**src/rtl/sdma_sap_upsample_scanner.sv**
```systemverilog
// Raster-order position sequencer for the SAP upsample/padding write path.
// Optional abort input/output pair enabled by defining SDMA_SAP_US_ABORT_EN.
module sdma_sap_upsample_scanner #(
    parameter int ZNUMW = 4,
    parameter int DIMW  = 12
) (
    input  logic             i_clk,
    input  logic             i_rst_n,
    input  logic             i_sap_us_start,
    input  logic             i_sap_us_upsampleen,
    input  logic             i_sap_us_paddingen,
    input  logic [ZNUMW-1:0] i_sap_us_insertzeronum,
    input  logic [ZNUMW-1:0] i_sap_us_upsampleidxx,
    input  logic [ZNUMW-1:0] i_sap_us_upsampleidxy,
    input  logic [DIMW-1:0]  i_sap_us_padtop,
    input  logic [DIMW-1:0]  i_sap_us_padbottom,
    input  logic [DIMW-1:0]  i_sap_us_padleft,
    input  logic [DIMW-1:0]  i_sap_us_padright,
    input  logic [DIMW-1:0]  i_sap_us_corewidth,
    input  logic [DIMW-1:0]  i_sap_us_coreheight,
`ifdef SDMA_SAP_US_ABORT_EN
    input  logic             i_sap_us_abort,
    output logic             o_sap_us_aborted,
`endif
    output logic             o_sap_us_vld,
    input  logic             i_sap_us_rdy,
    output logic [DIMW-1:0]  o_sap_us_x,
    output logic [DIMW-1:0]  o_sap_us_y,
    output logic             o_sap_us_paddingflag,
    output logic             o_sap_us_upsampleflag,
    output logic             o_sap_us_last,
    output logic             o_sap_us_busy,
    output logic             o_sap_us_done
);
    localparam int SW = DIMW + 1;

    typedef enum logic [1:0] {IDLE, LOAD, SCAN, DONE} state_t;

    state_t           state_reg;
    logic             vld_reg, busy_reg, done_reg;
    logic             us_en_reg;
    logic [ZNUMW-1:0] nz_reg, idx_x_reg, idx_y_reg, xcnt_reg, ycnt_reg;
    logic [DIMW-1:0]  pad_top_reg, pad_bot_reg, pad_left_reg, pad_right_reg;
    logic [DIMW-1:0]  core_w_reg, core_h_reg, x_reg, y_reg;
    logic             pad_reg, up_reg, last_reg;

    logic             cfg_us_en;
    logic [ZNUMW-1:0] cfg_nz, cfg_idx_x, cfg_idx_y;
    logic [DIMW-1:0]  cfg_pad_top, cfg_pad_bot, cfg_pad_left, cfg_pad_right;
    logic [DIMW-1:0]  cfg_core_w, cfg_core_h;

    logic             abort_req;
`ifdef SDMA_SAP_US_ABORT_EN
    logic             aborted_reg;
    assign abort_req = i_sap_us_abort;
`else
    assign abort_req = 1'b0;
`endif

    logic in_load;
    assign in_load = (state_reg == LOAD);

    // During LOAD the live inputs feed the first beat; afterwards the latched copy does.
    always_comb begin
        if (in_load) begin
            cfg_us_en     = i_sap_us_upsampleen;
            cfg_nz        = i_sap_us_insertzeronum;
            cfg_idx_x     = i_sap_us_paddingen ? i_sap_us_upsampleidxx : '0;
            cfg_idx_y     = i_sap_us_paddingen ? i_sap_us_upsampleidxy : '0;
            cfg_pad_top   = i_sap_us_paddingen ? i_sap_us_padtop : '0;
            cfg_pad_bot   = i_sap_us_paddingen ? i_sap_us_padbottom : '0;
            cfg_pad_left  = i_sap_us_paddingen ? i_sap_us_padleft : '0;
            cfg_pad_right = i_sap_us_paddingen ? i_sap_us_padright : '0;
            cfg_core_w    = i_sap_us_corewidth;
            cfg_core_h    = i_sap_us_coreheight;
        end else begin
            cfg_us_en     = us_en_reg;
            cfg_nz        = nz_reg;
            cfg_idx_x     = idx_x_reg;
            cfg_idx_y     = idx_y_reg;
            cfg_pad_top   = pad_top_reg;
            cfg_pad_bot   = pad_bot_reg;
            cfg_pad_left  = pad_left_reg;
            cfg_pad_right = pad_right_reg;
            cfg_core_w    = core_w_reg;
            cfg_core_h    = core_h_reg;
        end
    end

    logic [SW-1:0] width_total, height_total, core_x_lo, core_x_hi, core_y_lo, core_y_hi;
    assign core_x_lo    = SW'(cfg_pad_left);
    assign core_x_hi    = core_x_lo + SW'(cfg_core_w);
    assign core_y_lo    = SW'(cfg_pad_top);
    assign core_y_hi    = core_y_lo + SW'(cfg_core_h);
    assign width_total  = core_x_hi + SW'(cfg_pad_right);
    assign height_total = core_y_hi + SW'(cfg_pad_bot);

    function automatic logic [ZNUMW-1:0] phase_step(input logic [ZNUMW-1:0] cnt,
                                                   input logic [ZNUMW-1:0] cnt_max);
        return (cnt == cnt_max) ? '0 : cnt + ZNUMW'(1);
    endfunction

    logic [SW-1:0]    x_ext, y_ext, x_next, y_next;
    logic [ZNUMW-1:0] xcnt_next, ycnt_next;
    logic             row_end, cur_core_row, pad_next, up_next, last_next;

    // Next beat position and phases; flags are derived from these so they line up with x/y.
    always_comb begin
        x_ext        = SW'(x_reg);
        y_ext        = SW'(y_reg);
        row_end      = (x_ext == width_total - SW'(1));
        cur_core_row = (y_ext >= core_y_lo) && (y_ext < core_y_hi);
        x_next       = '0;
        y_next       = '0;
        xcnt_next    = '0;
        ycnt_next    = '0;
        if (!in_load) begin
            x_next    = row_end ? '0 : x_ext + SW'(1);
            y_next    = row_end ? y_ext + SW'(1) : y_ext;
            xcnt_next = xcnt_reg;
            ycnt_next = ycnt_reg;
            if (!cfg_us_en) begin
                xcnt_next = '0;
                ycnt_next = '0;
            end else begin
                if (x_next == core_x_lo)
                    xcnt_next = '0;
                else if ((x_next > core_x_lo) && (x_next < core_x_hi))
                    xcnt_next = phase_step(xcnt_reg, cfg_nz);
                if (cur_core_row && (x_ext == core_x_hi - SW'(1)))
                    ycnt_next = phase_step(ycnt_reg, cfg_nz);
            end
        end
        pad_next  = (y_next < core_y_lo) || (y_next >= core_y_hi) ||
                    (x_next < core_x_lo) || (x_next >= core_x_hi);
        up_next   = cfg_us_en && !pad_next &&
                    !((xcnt_next == cfg_idx_x) && (ycnt_next == cfg_idx_y));
        last_next = (x_next == width_total - SW'(1)) && (y_next == height_total - SW'(1));
    end

    logic core_empty, beat_adv, beat_load, beat_clear;
    assign core_empty = (cfg_core_w == '0) || (cfg_core_h == '0);
    assign beat_adv   = (state_reg == SCAN) && vld_reg && i_sap_us_rdy;
    assign beat_load  = (in_load && !abort_req && !core_empty) ||
                        (beat_adv && !last_reg && !abort_req);
    assign beat_clear = (state_reg == SCAN) && (abort_req || (beat_adv && last_reg));

    always_ff @(posedge i_clk or negedge i_rst_n) begin
        if (!i_rst_n) begin
            state_reg     <= IDLE;
            vld_reg       <= 1'b0;
            busy_reg      <= 1'b0;
            done_reg      <= 1'b0;
`ifdef SDMA_SAP_US_ABORT_EN
            aborted_reg   <= 1'b0;
`endif
            us_en_reg     <= 1'b0;
            nz_reg        <= '0;
            idx_x_reg     <= '0;
            idx_y_reg     <= '0;
            pad_top_reg   <= '0;
            pad_bot_reg   <= '0;
            pad_left_reg  <= '0;
            pad_right_reg <= '0;
            core_w_reg    <= '0;
            core_h_reg    <= '0;
        end else begin
            done_reg <= 1'b0;
`ifdef SDMA_SAP_US_ABORT_EN
            aborted_reg <= 1'b0;
`endif
            case (state_reg)
                IDLE: begin
                    if (i_sap_us_start) begin
                        state_reg <= LOAD;
                        busy_reg  <= 1'b1;
                    end
                end
                LOAD: begin
                    us_en_reg     <= cfg_us_en;
                    nz_reg        <= cfg_nz;
                    idx_x_reg     <= cfg_idx_x;
                    idx_y_reg     <= cfg_idx_y;
                    pad_top_reg   <= cfg_pad_top;
                    pad_bot_reg   <= cfg_pad_bot;
                    pad_left_reg  <= cfg_pad_left;
                    pad_right_reg <= cfg_pad_right;
                    core_w_reg    <= cfg_core_w;
                    core_h_reg    <= cfg_core_h;
                    if (abort_req || core_empty) begin
                        state_reg <= DONE;
                        done_reg  <= 1'b1;
`ifdef SDMA_SAP_US_ABORT_EN
                        aborted_reg <= abort_req;
`endif
                    end else begin
                        state_reg <= SCAN;
                        vld_reg   <= 1'b1;
                    end
                end
                SCAN: begin
                    if (beat_clear) begin
                        state_reg <= DONE;
                        vld_reg   <= 1'b0;
                        done_reg  <= 1'b1;
`ifdef SDMA_SAP_US_ABORT_EN
                        aborted_reg <= abort_req;
`endif
                    end
                end
                DONE: begin
                    state_reg <= IDLE;
                    busy_reg  <= 1'b0;
                end
                default: state_reg <= IDLE;
            endcase
        end
    end

    always_ff @(posedge i_clk or negedge i_rst_n) begin
        if (!i_rst_n) begin
            x_reg    <= '0;
            y_reg    <= '0;
            xcnt_reg <= '0;
            ycnt_reg <= '0;
            pad_reg  <= 1'b0;
            up_reg   <= 1'b0;
            last_reg <= 1'b0;
        end else if (beat_load) begin
            x_reg    <= x_next[DIMW-1:0];
            y_reg    <= y_next[DIMW-1:0];
            xcnt_reg <= xcnt_next;
            ycnt_reg <= ycnt_next;
            pad_reg  <= pad_next;
            up_reg   <= up_next;
            last_reg <= last_next;
        end else if (beat_clear) begin
            x_reg    <= '0;
            y_reg    <= '0;
            xcnt_reg <= '0;
            ycnt_reg <= '0;
            pad_reg  <= 1'b0;
            up_reg   <= 1'b0;
            last_reg <= 1'b0;
        end
    end

    assign o_sap_us_vld          = vld_reg;
    assign o_sap_us_x            = x_reg;
    assign o_sap_us_y            = y_reg;
    assign o_sap_us_paddingflag  = pad_reg;
    assign o_sap_us_upsampleflag = up_reg;
    assign o_sap_us_last         = last_reg;
    assign o_sap_us_busy         = busy_reg;
    assign o_sap_us_done         = done_reg;
`ifdef SDMA_SAP_US_ABORT_EN
    assign o_sap_us_aborted      = aborted_reg;
`endif

endmodule

```
**config.mk**
```make
export PLATFORM = asap7
export DESIGN_NAME = sdma_sap_upsample_scanner
export DESIGN_NICKNAME = d
export VERILOG_FILES = /design/src/rtl/sdma_sap_upsample_scanner.sv
export SDC_FILE = /design/constraint.sdc
export NUM_CORES = 1
export LEC_CHECK = 0
export BUFFER_PORTS_ARGS = -buffer_cell BUFx4_ASAP7_75t_R
export CORE_AREA = 1.5 1.5 23.2 23.4
export CORNER = BC
export DETAILED_ROUTE_END_ITERATION = 8
export DIE_AREA = 0 0 24.7 24.9
export PLACE_DENSITY = 0.63
export SYNTH_ARGS = -nofsm -noshare
export SYNTH_HDL_FRONTEND = slang
export SYNTH_SLANG_ARGS = --single-unit
```
**constraint.sdc**
```tcl
# times in ps, capacitances in fF
create_clock -name i_clk -period 980 [get_ports i_clk]
set_input_delay 49 -clock i_clk [delete_from_list [all_inputs] [get_ports i_clk]]
set_output_delay 49 -clock i_clk [all_outputs]
set_load 3 [all_outputs]
```
**asap7_excerpts/config.mk**
```make
# Excerpt of asap7/config.mk
# The design's config.mk overrides what is set with ?=.
export DONT_USE_CELLS          = *x1p*_ASAP7* *xp*_ASAP7*
export DONT_USE_CELLS          += SDF* ICG*
export MIN_ROUTING_LAYER       ?= M2
export MIN_CLK_ROUTING_LAYER   ?= M4
export MAX_ROUTING_LAYER       ?= M7
```
**asap7_excerpts/tech.lef**
```lef
# Excerpt of asap7/lef/asap7_tech_1x_201209.lef
LAYER M2
  TYPE ROUTING ;
  DIRECTION HORIZONTAL ;
  WIDTH 0.018 ;
  PITCH 0.045 0.036 ;
END M2
LAYER M3
  TYPE ROUTING ;
  DIRECTION VERTICAL ;
  PITCH 0.036 ;
  WIDTH 0.018 ;
END M3
LAYER M4
  TYPE ROUTING ;
  DIRECTION HORIZONTAL ;
  PITCH 0.048 ;
  WIDTH 0.024 ;
END M4
LAYER M5
  TYPE ROUTING ;
  DIRECTION VERTICAL ;
  PITCH 0.048 ;
  WIDTH 0.024 ;
END M5
LAYER M6
  TYPE ROUTING ;
  DIRECTION HORIZONTAL ;
  PITCH 0.064 ;
  WIDTH 0.032 ;
END M6
LAYER M7
  TYPE ROUTING ;
  DIRECTION VERTICAL ;
  PITCH 0.064 ;
  WIDTH 0.032 ;
  TYPE ROUTING ;
  DIRECTION VERTICAL ;
END M7
# Excerpt of asap7/lef/asap7sc7p5t_28_R_1x_220121a.lef
SITE asap7sc7p5t
  CLASS CORE ;
  SIZE 0.054 BY 0.270 ;
END asap7sc7p5t
```
**asap7_excerpts/setRC.tcl**
```tcl
# Excerpt of asap7/setRC.tcl
# Resistance in kohm and capacitance in fF, per um of wire. Final timing uses extracted values instead.
set_layer_rc -layer M2 -resistance 4.62311E-02 -capacitance 1.84542E-01
set_layer_rc -layer M3 -resistance 3.63251E-02 -capacitance 1.53955E-01
set_layer_rc -layer M4 -resistance 2.03083E-02 -capacitance 1.89434E-01
set_layer_rc -layer M5 -resistance 1.93005E-02 -capacitance 1.71593E-01
set_layer_rc -layer M6 -resistance 1.18619E-02 -capacitance 1.76146E-01
set_layer_rc -layer M7 -resistance 1.25311E-02 -capacitance 1.47030E-01
set_wire_rc -signal -resistance 3.23151E-02 -capacitance 1.73323E-01
set_wire_rc -clock -resistance 5.13971E-02 -capacitance 1.44549E-01
```
**asap7_excerpts/cells.lib**
```liberty
/* An excerpt, not the whole library; the values are those that the flow read. Cells: for some kinds
   of gate, the type with the most instances after synthesis of run 1. Some cells of the worst setup
   path after synthesis of run 1 are included. Some of that path's arcs have their delay table, with
   only the index points near the path's slews and loads. Where several tables fit an arc's edges,
   the slowest sets its delay; tables that set no delay on this path are left out. Further tables
   are examples, with their first few index points only. All files have the units and conditions of
   the first. Other cells, attributes and tables are omitted. */
/* asap7/lib/NLDM/asap7sc7p5t_AO_RVT_FF_nldm_211120.lib.gz */
library (asap7sc7p5t_AO_RVT_FF_nldm_211120) {
  delay_model : table_lookup;
  capacitive_load_unit (1,ff);
  leakage_power_unit : "1pW";
  time_unit : "1ps";
  voltage_unit : "1V";
  nom_temperature : 0;
  nom_voltage : 0.77;
  operating_conditions (PVT_0P77V_0C) {
    process : 1;
    temperature : 0;
    voltage : 0.77;
  }
  lu_table_template (delay_template_7x7_x1) {
    variable_1 : input_net_transition;
    variable_2 : total_output_net_capacitance;
  }
  cell (AO21x1_ASAP7_75t_R) {
    area : 0.08748;
    leakage_power () {
      value : 82.0151;
    }
    pin (Y) {
      direction : output;
      function : "(A1 * A2) + (B)";
    }
    pin (A1) {
      direction : input;
      capacitance : 0.620008;
    }
    pin (A2) {
      direction : input;
      capacitance : 0.634173;
    }
    pin (B) {
      direction : input;
      capacitance : 0.634463;
    }
  }
  cell (AO32x1_ASAP7_75t_R) {
    area : 0.11664;
    pin (Y) {
      direction : output;
      function : "(A1 * A2 * A3) + (B1 * B2)";
      timing () {
        related_pin : "A2";
        timing_sense : positive_unate;
        timing_type : combinational;
        when : "(A1 * A3 * B1 * !B2)";
        cell_fall (delay_template_7x7_x1) {
          index_1 ("5, 10");
          index_2 ("0.72, 1.44");
          values ( \
            "20.2424, 22.6815", \
            "21.3967, 23.839" \
          );
        }
      }
    }
    pin (A1) {
      direction : input;
      capacitance : 0.555933;
    }
    pin (A2) {
      direction : input;
      capacitance : 0.469737;
    }
    pin (A3) {
      direction : input;
      capacitance : 0.517448;
    }
    pin (B1) {
      direction : input;
      capacitance : 0.485909;
    }
    pin (B2) {
      direction : input;
      capacitance : 0.443089;
    }
  }
}
/* asap7/lib/NLDM/asap7sc7p5t_INVBUF_RVT_FF_nldm_220122.lib.gz */
library (asap7sc7p5t_INVBUF_RVT_FF_nldm_211120) {
  lu_table_template (delay_template_7x7_x1) {
    variable_1 : input_net_transition;
    variable_2 : total_output_net_capacitance;
  }
  cell (BUFx2_ASAP7_75t_R) {
    area : 0.0729;
    pin (Y) {
      direction : output;
      function : "A";
      timing () {
        related_pin : "A";
        timing_sense : positive_unate;
        timing_type : combinational;
        cell_rise (delay_template_7x7_x1) {
          index_1 ("10, 20, 40, 80");
          index_2 ("2.88, 5.76, 11.52");
          values ( \
            "16.6819, 20.7855, 28.5441", \
            "19.4002, 23.4934, 31.2509", \
            "23.184, 27.2907, 35.1222", \
            "28.1015, 32.3042, 40.0777" \
          );
        }
      }
    }
    pin (A) {
      direction : input;
      capacitance : 0.577042;
    }
  }
  cell (INVx1_ASAP7_75t_R) {
    area : 0.04374;
    leakage_power () {
      value : 32.6162;
    }
    pin (Y) {
      direction : output;
      function : "!A";
    }
    pin (A) {
      direction : input;
      capacitance : 0.683716;
    }
  }
}
/* asap7/lib/NLDM/asap7sc7p5t_OA_RVT_FF_nldm_211120.lib.gz */
library (asap7sc7p5t_OA_RVT_FF_nldm_211120) {
  lu_table_template (delay_template_7x7_x1) {
    variable_1 : input_net_transition;
    variable_2 : total_output_net_capacitance;
  }
  cell (OA211x2_ASAP7_75t_R) {
    area : 0.11664;
    pin (Y) {
      direction : output;
      function : "(A1 * B * C) + (A2 * B * C)";
      timing () {
        related_pin : "C";
        timing_sense : positive_unate;
        timing_type : combinational;
        when : "(A1 * A2 * B)";
        cell_fall (delay_template_7x7_x1) {
          index_1 ("5, 10");
          index_2 ("1.44, 2.88");
          values ( \
            "27.1437, 30.0481", \
            "28.6706, 31.5883" \
          );
        }
      }
    }
    pin (A1) {
      direction : input;
      capacitance : 0.541166;
    }
    pin (A2) {
      direction : input;
      capacitance : 0.570419;
    }
    pin (B) {
      direction : input;
      capacitance : 0.437017;
    }
    pin (C) {
      direction : input;
      capacitance : 0.447261;
    }
  }
}
/* asap7/lib/NLDM/asap7sc7p5t_SIMPLE_RVT_FF_nldm_211120.lib.gz */
library (asap7sc7p5t_SIMPLE_RVT_FF_nldm_250407) {
  lu_table_template (delay_template_7x7) {
    variable_1 : input_net_transition;
    variable_2 : total_output_net_capacitance;
  }
  cell (AND3x1_ASAP7_75t_R) {
    area : 0.08748;
    cell_leakage_power : 64.4823;
    leakage_power () {
      value : 64.4823;
    }
    pin (Y) {
      direction : output;
      function : "(A * B * C)";
    }
    pin (A) {
      direction : input;
      capacitance : 0.653322;
    }
    pin (B) {
      direction : input;
      capacitance : 0.612447;
    }
    pin (C) {
      direction : input;
      capacitance : 0.645417;
    }
  }
  cell (FAx1_ASAP7_75t_R) {
    area : 0.20412;
    pin (CON) {
      direction : output;
      function : "(!A * !B) + (!A * !CI) + (!B * !CI)";
      timing () {
        related_pin : "B";
        timing_sense : negative_unate;
        timing_type : combinational;
        when : "(!A * CI)";
        cell_rise (delay_template_7x7) {
          index_1 ("20, 40, 80");
          index_2 ("0.72, 1.44");
          values ( \
            "19.2649, 23.1567", \
            "24.4961, 29.095", \
            "31.6941, 37.6216" \
          );
        }
      }
    }
    pin (SN) {
      direction : output;
      function : "(A * B * !CI) + (A * !B * CI) + (!A * B * CI) + (!A * !B * !CI)";
    }
    pin (A) {
      direction : input;
      capacitance : 2.04328;
    }
    pin (B) {
      direction : input;
      capacitance : 2.24198;
    }
    pin (CI) {
      direction : input;
      capacitance : 1.65129;
    }
  }
  cell (OR3x1_ASAP7_75t_R) {
    area : 0.08748;
    pin (Y) {
      direction : output;
      function : "(A) + (B) + (C)";
      timing () {
        related_pin : "C";
        timing_sense : positive_unate;
        timing_type : combinational;
        cell_rise (delay_template_7x7) {
          index_1 ("20, 40, 80");
          index_2 ("0.72, 1.44");
          values ( \
            "14.7393, 16.8763", \
            "17.8005, 19.9272", \
            "21.6084, 23.808" \
          );
        }
      }
    }
    pin (A) {
      direction : input;
      capacitance : 0.653695;
    }
    pin (B) {
      direction : input;
      capacitance : 0.613187;
    }
    pin (C) {
      direction : input;
      capacitance : 0.646268;
    }
  }
  cell (XNOR2x2_ASAP7_75t_R) {
    area : 0.16038;
    cell_leakage_power : 154.365;
    leakage_power () {
      value : 154.365;
    }
    pin (Y) {
      direction : output;
      function : "(A * B) + (!A * !B)";
      timing () {
        related_pin : "A";
        timing_sense : negative_unate;
        timing_type : combinational;
        when : "!B";
        cell_fall (delay_template_7x7) {
          index_1 ("10, 20");
          index_2 ("1.44, 2.88");
          values ( \
            "25.8455, 28.4222", \
            "28.2334, 30.7988" \
          );
        }
      }
    }
    pin (A) {
      direction : input;
      capacitance : 1.08224;
    }
    pin (B) {
      direction : input;
      capacitance : 1.01434;
    }
  }
}
/* asap7/lib/NLDM/asap7sc7p5t_SEQ_RVT_FF_nldm_220123.lib */
library (asap7sc7p5t_SEQ_RVT_FF_nldm_220123) {
  power_lut_template (passive_power_template_7x1) {
    variable_1 : input_transition_time;
  }
  cell (DFFASRHQNx1_ASAP7_75t_R) {
    area : 0.37908;
    leakage_power () {
      value : 190.671;
    }
    pin (QN) {
      direction : output;
      function : "IQN";
    }
    pin (CLK) {
      direction : input;
      capacitance : 0.503152;
      internal_power () {
        when : "(!D * !RESETN * !SETN * !QN)";
        rise_power (passive_power_template_7x1) {
          index_1 ("5, 10");
          values ( \
            "0.3345, 0.32966" \
          );
        }
      }
    }
    pin (D) {
      direction : input;
      capacitance : 0.623429;
    }
    pin (RESETN) {
      direction : input;
      capacitance : 0.802909;
    }
    pin (SETN) {
      direction : input;
      capacitance : 1.16446;
    }
    ff (IQN,IQNN) {
      clear : "!SETN";
      clocked_on : "CLK";
      next_state : "!D";
      preset : "!RESETN";
    }
  }
}
```
## Cells and area after synthesis of run 1, for the excerpt's cell types

Instances and area:

| cell | count | area of all instances (µm²) |
|---|---|---|
| AO21x1 | 168 | 14.697 |
| INVx1 | 161 | 7.042 |
| XNOR2x2 | 136 | 21.812 |
| DFFASRHQNx1 | 125 | 47.385 |
| AND3x1 | 91 | 7.961 |
| OR3x1 | 90 | 7.873 |
| BUFx2 | 86 | 6.269 |
| AO32x1 | 46 | 5.365 |
| OA211x2 | 36 | 4.199 |
| FAx1 | 12 | 2.449 |
| types not in the excerpt (44) | 726 | 84.025 |
| total | 1677 | 209.077 |

## Worst setup path after synthesis of run 1, arc by arc

OpenSTA, ideal clock, no wires.

- Path kind: flip-flop to flip-flop
- Launch clock arrival: 0.0 ps

Arcs:

| cell | pins | edges | input slew (ps) | fanout | load (fF) | cell delay (ps) | output arrival (ps) |
|---|---|---|---|---|---|---|---|
| DFFASRHQNx1 | CLK -> QN | rise -> rise | 0.0 | 5 | 4.38 | 49.8 | 49.8 |
| INVx3 | A -> Y | rise -> fall | 36.0 | 10 | 7.73 | 16.4 | 66.2 |
| NAND2x2 | A -> Y | fall -> rise | 20.6 | 9 | 5.72 | 18.9 | 85.1 |
| BUFx2 | A -> Y | rise -> rise | 29.3 | 10 | 7.95 | 28.2 | 113.4 |
| BUFx2 | A -> Y | rise -> rise | 26.8 | 10 | 8.11 | 27.9 | 141.3 |
| BUFx2 | A -> Y | rise -> rise | 27.1 | 10 | 7.94 | 27.8 | 169.1 |
| BUFx2 | A -> Y | rise -> rise | 26.7 | 10 | 8.76 | 28.8 | 197.9 |
| BUFx2 | A -> Y | rise -> rise | 29.0 | 10 | 7.83 | 28.0 | 225.9 |
| BUFx2 | A -> Y | rise -> rise | 26.4 | 10 | 8.16 | 28.0 | 253.9 |
| NOR2x1 | B -> Y | rise -> fall | 27.3 | 1 | 0.63 | 9.3 | 263.2 |
| AO21x1 | B -> Y | fall -> fall | 10.2 | 3 | 3.53 | 23.7 | 286.8 |
| FAx1 | B -> CON | fall -> rise | 20.5 | 1 | 0.68 | 19.2 | 306.0 |
| (+10 left out) | -- | -- | -- | -- | -- | -- | -- |
| OA21x2 | B -> Y | fall -> fall | 7.4 | 1 | 0.44 | 11.8 | 561.6 |
| OA211x2 | C -> Y | fall -> fall | 6.1 | 1 | 1.23 | 27.1 | 588.7 |
| OAI22x1 | B2 -> Y | fall -> rise | 10.7 | 1 | 1.07 | 11.7 | 600.4 |
| MAJx2 | C -> Y | rise -> rise | 18.3 | 1 | 0.98 | 19.0 | 619.4 |
| AOI211x1 | A2 -> Y | rise -> fall | 8.5 | 6 | 4.08 | 26.3 | 645.8 |
| NAND2x1 | B -> Y | fall -> rise | 46.0 | 3 | 2.31 | 21.6 | 667.4 |
| OR3x1 | C -> Y | rise -> rise | 25.3 | 1 | 0.63 | 15.3 | 682.7 |
| AO21x1 | A2 -> Y | rise -> rise | 6.9 | 2 | 2.33 | 17.7 | 700.3 |
| XNOR2x2 | A -> Y | rise -> fall | 16.8 | 1 | 0.63 | 26.0 | 726.4 |
| OR4x1 | D -> Y | fall -> fall | 6.6 | 1 | 0.57 | 25.1 | 751.5 |
| OR5x1 | A -> Y | fall -> fall | 9.1 | 1 | 0.47 | 24.5 | 776.0 |
| AO32x1 | A2 -> Y | fall -> fall | 9.9 | 1 | 0.62 | 21.0 | 797.0 |

- Data arrival time: 797.0 ps
- Required time: 974.3 ps
- Path slack: 177.2 ps

==> results.cfg, run 1 <==
[place]
place_inst = 1985
gp_congestion = 0.6270
io_buffers = 119
dp_slack_ps = 79.69
dp_hpwl_um = 4484

[sta]
fin_crit_sh = 0.9358
rsz0062_at_grt = false
fin_worst_hold_slack_ps = -0.8998
fin_ws_ps = 62.88
period_needed_ps = 917.1
tightest_slew_ps = 250.3
hold_viol = 1
setup_viol = 0
clock_skew_ps = 7.586
slew_viol_final = 0
max_freq_mhz = 1090
max-slew-margin-rel = 0.2178
finalSetupTns_ps = 0

[yosys]
synth_cells = 1677
async_flop_share = 1.000
yosysWarnings = 1
synth.avg_cell_area_um2 = 0.1247
ys_seq_area_frac = 0.2266
synth_area_um2 = 209.1
ys_ff_latch = 125
yosysUniqueCellTypes = 54
synth-main-ff-cell = DFFASRHQNx1

[worst_setup_path]
crit_required_ps = 1034
crit_path_max_fanout = 31
startpoint_type = flip-flop
max_stage_delay_ps = 84
arrival_ps = 971
endpoint_kind = flip-flop
slowest_stage = OR5x1
path_class = flip-flop to flip-flop

[routing]
ant_nets = 0
firstDrtPassIters = 4
drtIter0Drc = 439
num_vias = 17158
wl_per_cell_um = 2.825
finalWirelength_um = 5698
drc = 0
via_per_inst = 8.507

[outcome]
violations = negative hold slack
status = finished with violations

[floorplanning]
dieArea_um2 = 615.0
num_io_pins = 120
rows = 80
initial_core_util = 0.4470
die_h_um = 24.90
core_um2 = 467.7
die_w_um = 24.70

[cells_and_area]
nets = 1946
nFillCells = 2491
final_core_util = 0.4939
seq_area_um2 = 47.39
multi_input_area_um2 = 145.3
instances_no_fill = 2017
antenna_cells = 0
drive_gt1_frac = 0.3430
area_growth_pct = 10.48

[clock_tree]
cts.sinks = 125
clock_path_buffers = 2
cts_buffers = 17
cts-resized-gates = 0
clkTransAtPathRegs_ps = 10
hold_buffers = 0
clk_latency_ps = 65
post-cts-setup-buffers = 0
htreeDepth = 4
cts_tree = built
root_buffer = BUFx8

[global_route]
grt_max_degree = 84
grt-ovfl-total = 0
first_global_vias = 14686
grt_pass1_wl_um = 8486
grt_usage = 0.1094

[worst_hold_path]
hold_path.class = input pin to asynchronous set/reset pin

[run]
max_cap_violations = 0
[routing by layer]
layer	wire length [µm]	share of wire	track usage
M6	0	0	0
M5	128	0.022	0.02230
M4	597	0.10	0.02651
M3	2800	0.49	0.2226
M2	2170	0.38	0.2610
M7	0	0	0
[cell usage in the layout, fill, tap and decap left out, types with 16 or more instances in the layout]
| cell type | Yosys | layout |
|---|---|---|
| AO21x1 | 168 | 168 |
| INVx1 | 161 | 161 |
| XNOR2x2 | 136 | 136 |
| DFFASRHQNx1 | 125 | 125 |
| TIEHIx1 | 1 | 125 |
| BUFx4 | 0 | 119 |
| AND3x1 | 91 | 91 |
| OR3x1 | 90 | 90 |
| NAND2x1 | 81 | 81 |
| MAJx2 | 63 | 63 |
| AND2x2 | 61 | 61 |
| OA21x2 | 53 | 53 |
| AOI21x1 | 50 | 50 |
| AO32x1 | 46 | 46 |
| NOR2x1 | 45 | 45 |
| OR4x1 | 45 | 45 |
| AND4x1 | 39 | 39 |
| OR2x2 | 38 | 38 |
| OA211x2 | 36 | 36 |
| XOR2x2 | 28 | 28 |
| OAI21x1 | 21 | 21 |
| AO22x1 | 18 | 18 |
| AO221x1 | 17 | 17 |
| BUFx16f | 0 | 16 |
[cells by family (layout without fill, tap and decap cells)]
logic type / count (synthesis) / after routing / share of synthesized area
adders and majority gates: 75 / 75 / 0.05126
DFF: 125 / 125 / 0.2266
AOI/OAI and AO/OA: 486 / 486 / 0.2681
and+or+nand+nor: 537 / 537 / 0.2433
xor gates and xnor gates: 172 / 172 / 0.1325
buffers and inverters: 281 / 337 / 0.07803
other: 1 / 125 / 0.0002092
[synthesized netlist by cell type, types with 4 or more instances]
| library cell | n | area [µm²] |
|---|---|---|
| AO222x2 | 4 | 0.6998 |
| BUFx4f | 4 | 0.4666 |
| BUFx2 | 86 | 6.269 |
| AND5x1 | 8 | 0.9331 |
| XNOR2x1 | 8 | 1.400 |
| DFFASRHQNx1 | 125 | 47.39 |
| AOI21x1 | 50 | 5.832 |
| INVx1 | 161 | 7.042 |
| OA211x2 | 36 | 4.199 |
| MAJx2 | 63 | 8.267 |
| NOR3x1 | 7 | 1.123 |
| OR2x2 | 38 | 3.324 |
| XNOR2x2 | 136 | 21.81 |
| AO22x1 | 18 | 2.362 |
| BUFx3 | 15 | 1.312 |
| AO21x2 | 4 | 0.4082 |
| OA21x2 | 53 | 5.409 |
| AND2x4 | 4 | 0.5832 |
| AO221x1 | 17 | 2.479 |
| NOR2x1 | 45 | 3.937 |
| AND2x2 | 61 | 5.336 |
| AO21x1 | 168 | 14.70 |
| AO32x1 | 46 | 5.365 |
| AOI211x1 | 12 | 2.100 |
| AND4x1 | 39 | 3.980 |
| OA22x2 | 5 | 0.7290 |
| XOR2x2 | 28 | 4.491 |
| OAI21x1 | 21 | 2.449 |
| INVx3 | 4 | 0.2916 |
| AND3x1 | 91 | 7.961 |
| OR4x1 | 45 | 4.593 |
| FAx1 | 12 | 2.449 |
| AO211x2 | 8 | 1.866 |
| OAI22x1 | 14 | 2.041 |
| INVx2 | 7 | 0.4082 |
| NAND2x1 | 81 | 7.086 |
| AO31x2 | 6 | 1.400 |
| OR5x1 | 8 | 0.9331 |
| NAND3x1 | 12 | 1.925 |
| AOI22x1 | 14 | 2.041 |
| OR3x1 | 90 | 7.873 |
[through the flow]
step / hold slack (ps) / cell area (µm²)
after detailed placement: 40.08 / 224.0
after floorplan: 32.10 / 214.5
after global routing: 2.598 / 231.0
after CTS: 1.090 / 231.0
final: -0.8998 / 231.0
after global placement: 39.32 / 224.0
[area by class of cell]
type,instances,share of cell area
multi-input cells,1270,0.6292
clock inverters,12,0.005365
well taps,160,0.02020
repair buffers,132,0.05750
tie cells,125,0.02367
flip-flops and latches,125,0.2051
clock buffers,20,0.02506
inverters,173,0.03390
[critical path: cells and delay by family (launching register included)]
family	cells	cell delay, ps
and+or+nand+nor	8	270
DFF	1	81
adders and majority gates	2	53
xor gates and xnor gates	5	141
AOI/OAI and AO/OA	9	238
buffers and inverters	4	112
[worst paths after layout]
path                       slack, ps  depth (start not counted)                   start                     to
setup / recovery                  63                         28            state_reg[1]  o_sap_us_upsampleflag
hold / removal                  -0.9                          1                 i_rst_n              nz_reg[3]
setup reg to reg                  63                         28            state_reg[1]  o_sap_us_upsampleflag
hold reg to reg                   40                          1    o_sap_us_paddingflag   o_sap_us_paddingflag
max in group asynchronous        841                          2                 i_rst_n          core_h_reg[0]
min in group i_clk                 5                          2  i_sap_us_coreheight[5]          core_h_reg[5]
Power of run 1 is not shown: default switching activity piles up to over one toggle a cycle in this logic, so the estimate is an artifact.
==> inputs of run 2 (changes only) <==
--- a/config.mk
+++ b/config.mk
@@ -6,11 +6,13 @@
 export NUM_CORES = 1
 export LEC_CHECK = 0
 export BUFFER_PORTS_ARGS = -buffer_cell BUFx4_ASAP7_75t_R
+export CELL_PAD_IN_SITES_DETAIL_PLACEMENT = 0
+export CELL_PAD_IN_SITES_GLOBAL_PLACEMENT = 1
 export CORE_AREA = 1.5 1.5 23.2 23.4
 export CORNER = BC
 export DETAILED_ROUTE_END_ITERATION = 8
 export DIE_AREA = 0 0 24.7 24.9
-export PLACE_DENSITY = 0.63
+export PLACE_DENSITY = 0.76
 export SYNTH_ARGS = -nofsm -noshare
 export SYNTH_HDL_FRONTEND = slang
 export SYNTH_SLANG_ARGS = --single-unit
==> run 2 against run 1 <==
Effect of this change: the run now ends clean; sequential share of layout area is essentially flat; fmax increased by 4.5%; clock-buffer cell count up 7; flip-flop and latch count unchanged; clock skew grew 0.27 ps; cell area is 0.11% higher; critical endpoint is now o_sap_us_last.
==> results.cfg, run 2 (synthesis gave the netlist of run 1 again) <==
[run]
max_cap_violations = 0

[global_route]
grt_pass1_wl_um = 8548
grt_usage = 0.1109
grt_most_used_layer = M2
grt_util_m3 = 0.2356
grt-ovfl-total = 0
first_global_vias = 14783
grt.m4_usage = 0.02632
grt_max_degree = 79
use_m2 = 0.2540

[worst_setup_path]
endpoint_kind = flip-flop
rrSetupSlack_ps = 103
arrival_ps = 921
timing.rr.start = state_reg[1]
path_class = flip-flop to flip-flop
max_stage_delay_ps = 83
crit_required_ps = 1024
slowest_stage = OR5x1
timing.rr.end = o_sap_us_last
worst-r2r-cell-count = 29
startpoint_type = flip-flop
critPathMostFrequentCell = OA211x2
crit_path_max_fanout = 26

[floorplanning]
die_h_um = 24.90
die_w_um = 24.70
dieArea_um2 = 615.0
rows = 80
initial_core_util = 0.4470
num_io_pins = 120
core_um2 = 467.7

[clock_tree]
post-cts-setup-buffers = 0
root_buffer = BUFx8
clk_latency_ps = 64
cts.sinks = 125
cts_buffers = 17
hold_buffers = 0
htreeDepth = 4
clkTransAtPathRegs_ps = 9
cts_tree = built
clock_path_buffers = 2
cts-resized-gates = 0

[sta]
hold_viol = 0
rsz0062_at_grt = false
max-slew-margin-rel = 0.2846
finalSetupTns_ps = 0
max_freq_mhz = 1140
tightest_slew_ps = 228.9
setup_viol = 0
fin_crit_sh = 0.8952
slew_viol_final = 0
clock_skew_ps = 7.859
period_needed_ps = 877.3

[routing]
finalWirelength_um = 5775
firstDrtPassIters = 4
wl_per_cell_um = 2.865
ant_nets = 0
drtIter0Drc = 324
drc = 0
num_vias = 16980
via_per_inst = 8.423

[cells_and_area]
layout_commonest_cell = AO21x1
nets = 1947
multi_input_area_um2 = 145.3
nFillCells = 2500
area_growth_pct = 10.61
seq_area_um2 = 47.39
drive_gt1_frac = 0.3427
antenna_cells = 0
final_cell_mix = 168 x AO21x1, 161 x INVx1, 136 x XNOR2x2

[worst_hold_path]
hold_path.class = input pin to asynchronous set/reset pin

[place]
dp_hpwl_um = 4499
io_buffers = 119
gp_congestion = 0.6203

[outcome]
status = complete, no violations
==> run 2: cell count changes in the layout (fill, tap and decap cells not counted), sizes merged <==
cell and delta:
CKINVDC -1, BUF +8, INV -8
==> run 2: layout make-up <==
| type | count | share of cell area |
|---|---|---|
| tap | 160 | 0.02018 |
| multi-input combinational | 1270 | 0.6285 |
| sequential | 125 | 0.2049 |
| tie | 125 | 0.02364 |
| clock inverter | 3 | 0.001198 |
| clock buffer | 27 | 0.02970 |
| timing repair buffer | 133 | 0.05807 |
| inverter | 173 | 0.03386 |
==> run 2: worst max-delay path by stage <==
stage	from	end	slack, ps	cells after the start
2_1_floorplan	state_reg[0]	o_sap_us_upsampleflag	177	33
3_3_place_gp	i_sap_us_paddingen	o_sap_us_upsampleflag	117	29
3_5_place_dp	i_sap_us_paddingen	o_sap_us_upsampleflag	108	29
4_1_cts	state_reg[1]	o_sap_us_upsampleflag	109	29
5_1_grt	state_reg[0]	o_sap_us_last	76	29
6_report	state_reg[1]	o_sap_us_last	103	29
==> run 2: critical path: cells and delay by family (launching register included) <==
family	cells	cell delay [ps]
flops	1	61
buf+inv	4	65
compound gates	8	173
simple gates	11	379
fa+ha+maj	2	51
xor+xnor	4	114
==> run 2: stage by stage <==
step	cell area, µm²	setup slack, ps	utilization	std cells	hold WS [ps]
2_1_floorplan	214.5	177.2	-	1801	32.10
3_3_place_gp	224.1	116.9	0.4791	1986	39.41
3_5_place_dp	224.1	108.4	0.4791	1986	39.66
4_1_cts	231.3	108.5	0.4944	2016	0.5573
5_1_grt	231.3	75.73	0.4944	2016	2.757
6_report	231.3	102.7	0.4944	2016	3.486
==> run 2: per-layer routing <==
layer,wire length (µm),part of all wire,vias up
M7,0,0,-
M3,2957,0.51,1048
M5,129,0.022,0
M6,0,0,0
M1,-,-,6181
M4,540,0.094,126
M2,2148,0.37,9625
Power of run 2 is left out for the same reason.
